==> config.mk <==
export PLATFORM = asap7
export DESIGN_NAME = binary_mul_seq
export DESIGN_NICKNAME = d
export VERILOG_FILES = /design/src/rtl/binary_mul_pkg.sv /design/src/rtl/binary_mul_step.sv /design/src/rtl/binary_mul_seq.sv
export SDC_FILE = /design/constraint.sdc
export NUM_CORES = 1
export LEC_CHECK = 0
export BUFFER_PORTS_ARGS = -buffer_cell BUFx4_ASAP7_75t_R
export CAP_MARGIN = 30
export CORE_MARGIN = 2.5
export CORE_UTILIZATION = 53
export CORNER = TC
export CTS_BUF_LIST = BUFx8_ASAP7_75t_R BUFx16f_ASAP7_75t_R
export DETAILED_ROUTE_END_ITERATION = 7
export GPL_ROUTABILITY_DRIVEN = 0
export PLACE_DENSITY = 0.8
export SETUP_SLACK_MARGIN = 50.0
export SLEW_MARGIN = 30
export SYNTH_ARGS = -nofsm -noshare
export SYNTH_HDL_FRONTEND = slang
export SYNTH_SLANG_ARGS = --single-unit
export TNS_END_PERCENT = 10
==> constraint.sdc <==
# times in ps, capacitances in fF
create_clock -name clk -period 292 [get_ports clk]
set_clock_uncertainty 10 [all_clocks]
set_input_delay 14.6 -clock clk [delete_from_list [all_inputs] [get_ports clk]]
set_output_delay 14.6 -clock clk [all_outputs]
set_load 1 [all_outputs]
==> src/rtl/binary_mul_pkg.sv <==
// Shared types and width helpers for the iterative binary multiplier.
package binary_mul_pkg;

    typedef enum logic [1:0] {
        IDLE = 2'd0,
        RUN  = 2'd1,
        DONE = 2'd2
    } mul_state_t;

    localparam int MIN_W = 2;
    localparam int MAX_W = 32;

    // Counter holds W-1 down to 0.
    function automatic int cnt_width(int w);
        return (w > 1) ? $clog2(w) : 1;
    endfunction

    // One spare bit above the product keeps the carry / sign of the upper half.
    function automatic int acc_width(int w);
        return 2 * w + 1;
    endfunction

endpackage

==> src/rtl/binary_mul_step.sv <==
// One radix-2 iteration: add/sub into the upper half, then shift right by one.
// BINARY_MUL_SIGNED_EN selects Booth (signed) recoding; otherwise unsigned shift-add.
module binary_mul_step #(
    parameter int W = 8
) (
    input  logic [2*W:0] acc,
    input  logic [W-1:0] a,
    input  logic         bit_cur,
`ifdef BINARY_MUL_SIGNED_EN
    input  logic         bit_prev,
`endif
    output logic [2*W:0] acc_next
);

    logic [W:0]     upper;
    logic [W:0]     sum;
    logic [2*W+1:0] wide;

    assign upper = acc[2*W:W];

`ifdef BINARY_MUL_SIGNED_EN
    logic [W:0] a_ext;
    assign a_ext = {a[W-1], a};

    always_comb begin
        sum = upper;
        case ({bit_cur, bit_prev})
            2'b01:   sum = upper + a_ext;
            2'b10:   sum = upper - a_ext;
            default: sum = upper;
        endcase
    end

    // Duplicating the sign bit before the shift makes it arithmetic.
    assign wide = {sum[W], sum, acc[W-1:0]};
`else
    always_comb begin
        sum = upper;
        if (bit_cur) begin
            sum = upper + {1'b0, a};
        end
    end

    assign wide = {1'b0, sum, acc[W-1:0]};
`endif

    assign acc_next = (2*W+1)'(wide >> 1);

endmodule

==> src/rtl/binary_mul_seq.sv <==
// Iterative W x W multiplier with start/busy/done handshake and clock enable.
// BINARY_MUL_SIGNED_EN selects two's complement operands (Booth); default is unsigned.
module binary_mul_seq
    import binary_mul_pkg::*;
#(
    parameter int W = 8
) (
    input  logic           clk,
    input  logic           rst_n,
    input  logic           en,
    input  logic           start,
    input  logic [W-1:0]   a,
    input  logic [W-1:0]   b,
    output logic           busy,
    output logic           done,
    output logic [2*W-1:0] p,
    output mul_state_t     state
);

    localparam int CW = cnt_width(W);
    localparam int AW = acc_width(W);

    logic [W-1:0]  a_reg;
    logic [W-1:0]  b_reg;
    logic [CW-1:0] cnt;
    logic [CW-1:0] idx;
    logic [AW-1:0] acc;
    logic [AW-1:0] acc_next;

    // Counter runs down, so the multiplier bit under examination is W-1-cnt.
    assign idx = CW'(W - 1) - cnt;

`ifdef BINARY_MUL_SIGNED_EN
    logic bit_prev;
    assign bit_prev = (idx == '0) ? 1'b0 : b_reg[idx - CW'(1)];
`endif

    binary_mul_step #(.W(W)) u_step (
        .acc      (acc),
        .a        (a_reg),
        .bit_cur  (b_reg[idx]),
`ifdef BINARY_MUL_SIGNED_EN
        .bit_prev (bit_prev),
`endif
        .acc_next (acc_next)
    );

    always_ff @(posedge clk or negedge rst_n) begin
        if (!rst_n) begin
            state <= IDLE;
            busy  <= 1'b0;
            done  <= 1'b0;
            p     <= '0;
            cnt   <= '0;
            a_reg <= '0;
            b_reg <= '0;
            acc   <= '0;
        end else if (en) begin
            case (state)
                IDLE, DONE: begin
                    done <= 1'b0;
                    if (start) begin
                        state <= RUN;
                        busy  <= 1'b1;
                        a_reg <= a;
                        b_reg <= b;
                        acc   <= '0;
                        cnt   <= CW'(W - 1);
                    end else begin
                        state <= IDLE;
                    end
                end
                RUN: begin
                    acc <= acc_next;
                    if (cnt == '0) begin
                        p     <= acc_next[2*W-1:0];
                        state <= DONE;
                        busy  <= 1'b0;
                        done  <= 1'b1;
                    end else begin
                        cnt <= cnt - CW'(1);
                    end
                end
                default: begin
                    state <= IDLE;
                    busy  <= 1'b0;
                    done  <= 1'b0;
                end
            endcase
        end
    end

endmodule

## Word-level counts from Yosys, hierarchy flattened

Cells that the tools add are included.

| operators by class | value |
|---|---|
| add/subtract/negate cells | 3 |
| order comparisons | 1 |
| equality and inequality tests | 5 |
| multiplexer cells | 16 |
| reductions and logical operators | 10 |

Operator list:

| cell | number |
|---|---|
| case mux 17 bit (2 select lines) | 1 |
| 2-to-1 mux 17 bit | 1 |
| AND reduction 3 bit | 4 |
| adder 9 x 8 -> 9 bit | 1 |
| 2-to-1 mux 9 bit | 1 |
| 2-to-1 mux 1 bit | 6 |
| 2-to-1 mux 3 bit | 2 |
| != test 2 bit (second input constant) | 3 |
| case mux 3 bit (2 select lines) | 1 |
| less-than comparator 3 x 4 -> 1 bit (second input constant) | 1 |
| case mux 2 bit (2 select lines) | 1 |
| AND reduction 4 bit | 1 |
| binary-select mux 1 bit (select 3 bit) | 1 |
| logical NOT 3 bit | 1 |
| subtractor 3 x 1 -> 3 bit (second input constant) | 1 |
| subtractor 3 bit (first input constant) | 1 |
| equality test 2 x 1 -> 1 bit (second input constant) | 1 |
| equality test 2 bit (second input constant) | 1 |
| logical NOT 2 bit | 1 |
| 2-to-1 mux 2 bit | 1 |
| case mux 1 bit (2 select lines) | 1 |
| AND reduction 2 bit | 1 |
| nonzero test 2 bit | 1 |
| OR reduction 2 bit | 1 |

| storage, ports and cells | value |
|---|---|
| register bits after elaboration | 56 |
| input port bits | 20 |
| word-level logic and storage cells | 43 |

## Longest topological paths before layout

| logic depth | value |
|---|---|
| word-level depth | 5 |
| depth in mapped cells | 8 |
| mapped depth without buffers | 8 |

## Modules after synthesis

Synthesis repeated with hierarchy kept, for this count alone.

| unflattened totals | value |
|---|---|
| cells, all modules | 313 |
| area total of the unflattened synthesis | 45.183 um2 |

Modules (own cells, without submodules):

| module | instances | cells an instance | area each (um2) |
|---|---|---|---|
| binary_mul_seq | 1 | 233 | 36.333 |
| binary_mul_step | 1 | 80 | 8.850 |

## Worst setup path after synthesis

OpenSTA, ideal clock, no wires.

| path | value |
|---|---|
| path kind | register -> register |
| start point | register acc[9] |
| end point | register acc[13] |
| library setup time | 8.7 ps |
| data arrival time | 311.0 ps |
| data required time | 273.3 ps |
| path slack | -37.7 ps |
| stages on the path, launching flop included | 9 |
| path buffers | 0 |
| path through | DFFASRHQNx1 -> INVx1 -> FAx1 -> MAJx2 -> MAJx2 -> OA22x2 -> XNOR2x2 -> OR3x1 -> AO32x1 |

| between the ends | value |
|---|---|
| longest elaborated chain between the ends | 3 |

RTL lines:

| what | RTL line | text |
|---|---|---|
| from (decl) | binary_mul_seq.sv:27 | `logic [AW-1:0] acc;` |
| from (signal assigned) | binary_mul_seq.sv:74 | `acc <= acc_next;` |
| adder 9 x 8 -> 9 bit | binary_mul_step.sv:40 | `sum = upper + {1'b0, a};` |
| 2-to-1 mux 9 bit | binary_mul_step.sv:39 | `if (bit_cur) begin` |
| case mux 17 bit (2 select lines) | binary_mul_seq.sv:59 | `case (state)` |

Every way passes these cells.
A chain may end at the register's enable or synchronous reset.

## Worst setup path in the final report

| path | value |
|---|---|
| start point | register a_reg[0] |
| end point | register acc[13] |

| between the ends | value |
|---|---|
| longest elaborated chain between the ends | 3 |

RTL lines:

| what | RTL line | text |
|---|---|---|
| from (decl) | binary_mul_seq.sv:23 | `logic [W-1:0] a_reg;` |
| from (signal assigned) | binary_mul_seq.sv:55 | `a_reg <= '0;` |
| from (signal assigned) | binary_mul_seq.sv:65 | `a_reg <= a;` |
| adder 9 x 8 -> 9 bit | binary_mul_step.sv:40 |  |
| 2-to-1 mux 9 bit | binary_mul_step.sv:39 |  |
| case mux 17 bit (2 select lines) | binary_mul_seq.sv:59 |  |

Every way passes these cells.

==> run summary <==
The flow ran to the end, but the final reports show violations. The number of pins exceeding their max-slew limit in the final report came out at 0. Summing every instance area after synthesis gives 41.9 µm².

The most used flip-flop cell after synthesis is DFFASRHQNx1_ASAP7_75t_R. The post-layout net count is 440. The final route contains 2,981 vias. The complex-gate fraction of the synthesized area is 0.193.

The clock buffer count from CTS is 5. The full die area came out at 193 µm². The ratio of routed vias to standard cells came out at 6.16. The count of standard-cell rows is 32. The average routed wire per standard cell came out at 1.61 µm. The time the worst path needs with I/O delays and setup came out at 317 ps. The post-synthesis area per instance came out at 0.147 µm². The number of flip-flops in the largest register is 16. Of all flip-flops after synthesis, the portion carrying an async set or reset was 1.00. The sequential share of the synthesized area is 0.479. The count of clock tree sinks came out at 53.

The share of synthesized cell area in and, or, nand and nor gates is 0.184. The area growth from synthesis to final layout came out at 31.4%. The initial utilization of the core area, before any placement, comes to 0.548. The worst setup path is captured at a register. The worst min-delay path class is in2reg. The final-report hold violation count was 0. The total placed cells including tap cells came out at 444. In the final layout, the share of cells above drive strength 1 is 0.438. 0 antenna diodes ended up in the layout. The power density over the cells came out at 20,100 nW/µm². The final worst setup slack came out at -25.1 ps. The detailed-route DRC error count came out at 0. The aggregate routed wire length is 781 µm. The clock-pin slew on the worst setup and hold paths came out at 19 ps. The final design utilization came out at 0.720. Across the VDD grid, the largest voltage drop is 5.41 mV.

The source of the critical timing path is a_reg[0]$_DFFE_PN0P_. The leakage power is 43.4 nW. The maximum fanout count along the critical path came out at 3.

The initial detailed-routing violation count came out at 46. The count of buffers from port buffering came out at 39. The post-synthesis sequential element count came out at 53. The max-capacitance violation count came out at 0. The data required time at the worst endpoint came out at 326 ps. The share of the synthesized netlist area taken by xor and xnor gates is 0.0501. After synthesis, the netlist uses 34 different library cells. STA puts the critical path data arrival time at 351 ps. The sum of overflow across all layers after global routing came out at 0. In this run the vertical extent of the chip is 13.9 µm. The worst flop-to-flop path startpoint is a_reg[0]$_DFFE_PN0P_. By area, the combinational part of the netlist is dominated by compound AO/OA/AOI/OAI gates. The detailed placer's ending HPWL came out at 583 µm. The via count of the first global-routing pass came out at 2,808. The H-tree depth is 2. The hold path startpoint is en. In the global route stage, overall resource usage came out at 0.0514. More flip-flops sit in one register than any other, and that register is p. Setup violations remaining at the end of the flow were counted as 6. The synthesis warning total is 1. The horizontal die dimension came out at 13.9 µm. TritonCTS built the clock tree. The first global-routing pass estimated 1340 µm of wire. Entering global routing, the biggest net connects 54 pins. The fraction of the cycle the final worst path needs came out at 1.09.

The final reports fail on setup timing. The total iterations of the first detailed-routing run is 3. 40 I/O pins were placed. The largest registers in the layout are p x16, acc x15. In this run the deepest clock path goes through 2 buffers. The startpoint-to-endpoint class of the critical path is reg2reg. Setup repair after global routing could not meet its margin everywhere. The total negative setup slack is -77.5 ps. The cell count after synthesis came out at 285. The library cells used most frequently in the layout, excluding fill and tap cells, are DFFASRHQNx1_ASAP7_75t_R (53), TIEHIx1_ASAP7_75t_R (53), BUFx4_ASAP7_75t_R (40).

The clock latency of the later-clocked register in the worst-skew pair came out at 50 ps. The adder and majority cell fraction of the synthesized area came out at 0.0236. The root buffer cell chosen for the clock tree is BUFx8_ASAP7_75t_R. In this run the tightest slew margin relative to its limit is 0.512. The core footprint is 76.5 µm². The transition time at the pin with the least slew margin is 156 ps. The antenna violation net count after detailed routing came out at 0. The worst setup path is launched from a register. The maximum achievable frequency came out at 3150 MHz. The number of standard cells in the final layout excluding fillers came out at 484.
-- what timing repair did --
action / in CTS / in global routing
pin swaps: 19 / 21
endpoints found under the setup margin: 36 / 39
hold endpoints to repair: 74 / 0
setup buffers: 1 / 0
cloned: 0 / 0
gates resized for setup: 7 / 12
hold buffers: 31 / 0
-- critical path, stage by stage (launching register included) --
cell                     delay [ps]
DFFASRHQNx1_ASAP7_75t_R          67
NOR2x1_ASAP7_75t_R               20
FAx1_ASAP7_75t_R                 30
MAJx2_ASAP7_75t_R                32
MAJx2_ASAP7_75t_R                25
OA22x2_ASAP7_75t_R               25
XNOR2x2_ASAP7_75t_R              37
OR3x1_ASAP7_75t_R                34
AO32x1_ASAP7_75t_R               32
-- metal layers --
layer	share of wire	routed length, µm	global-route usage	up-vias
M1	-	-	-	1152
M4	0.097	76	0.0183	24
M2	0.38	299	0.114	1650
M5	0.026	20	0.0128	0
M6	0	0	0	0
M3	0.49	385	0.104	155
M7	0	0	0	-
-- power by group --
part,switching (W),internal [W]
combinational,0.000272,0.000325
sequential,0.0000682,0.000296
clock,0.0000713,0.0000731
total,0.000412,0.000694
-- path summary, 6_finish.rpt --
path / to / slack, ps / cells after the start
max in group asynchronous: a_reg[1]$_DFFE_PN0P_ / 220 / 3
max reg2reg: acc[13]$_DFFE_PN0P_ / -25 / 8
min reg2reg: p[15]$_DFFE_PN0P_ / 48 / 1
max: acc[13]$_DFFE_PN0P_ / -25 / 8
min in group asynchronous: p[10]$_DFFE_PN0P_ / 14 / 3
min: acc[7]$_DFFE_PN0P_ / 10 / 3
-- area by class of cell --
type | count | area (µm²)
multi-input combinational | 179 | 19.6
clock inverter | 2 | 0.160
timing repair buffer | 91 | 8.40
tie | 53 | 2.32
fill | 404 | 21.4
clock buffer | 6 | 1.05
inverter | 36 | 1.62
tap | 64 | 1.87
sequential | 53 | 20.1
-- logic make-up after synthesis --
kind of cell | count (synthesis)
AND/OR/NAND/NOR | 86
AO/OA/AOI/OAI | 73
flip-flops | 53
buffers and inverters | 52
XOR/XNOR | 13
adder cells (fa/ha/maj) | 7
other | 1
-- synthesized netlist by cell type, types with 2 or more instances --
cell	n	area, µm²
XOR2x2_ASAP7_75t_R	8	1.28
AO32x1_ASAP7_75t_R	6	0.700
OR2x2_ASAP7_75t_R	6	0.525
OA21x2_ASAP7_75t_R	13	1.33
BUFx6f_ASAP7_75t_R	2	0.292
AND2x2_ASAP7_75t_R	20	1.75
OR4x2_ASAP7_75t_R	2	0.233
INVx1_ASAP7_75t_R	35	1.53
DFFASRHQNx1_ASAP7_75t_R	53	20.1
OA211x2_ASAP7_75t_R	4	0.467
OAI21x1_ASAP7_75t_R	7	0.816
BUFx2_ASAP7_75t_R	12	0.875
AOI21x1_ASAP7_75t_R	3	0.350
OA22x2_ASAP7_75t_R	3	0.437
NOR2x1_ASAP7_75t_R	15	1.31
NAND2x1_ASAP7_75t_R	17	1.49
BUFx3_ASAP7_75t_R	2	0.175
MAJx2_ASAP7_75t_R	6	0.787
XNOR2x2_ASAP7_75t_R	4	0.642
OR3x1_ASAP7_75t_R	8	0.700
AND3x1_ASAP7_75t_R	13	1.14
OR3x2_ASAP7_75t_R	2	0.204
AO21x1_ASAP7_75t_R	27	2.36
OAI22x1_ASAP7_75t_R	7	1.02
-- through the flow --
| step | hold slack [ps] | worst slack (ps) | power, W | area [µm²] |
|---|---|---|---|---|
| after floorplan | -16.6 | -34.1 | 0.000819 | 44.2 |
| after global placement | 31.3 | -26.0 | 0.000937 | 50.6 |
| after detailed placement | 31.4 | -32.8 | 0.000944 | 50.6 |
| after CTS | 8.66 | -27.6 | 0.00110 | 54.4 |
| after global routing | 7.86 | -32.3 | 0.00115 | 55.1 |
| final | 10.0 | -25.1 | 0.00111 | 55.1 |
Note: power is estimated with default switching activity, not from simulation.
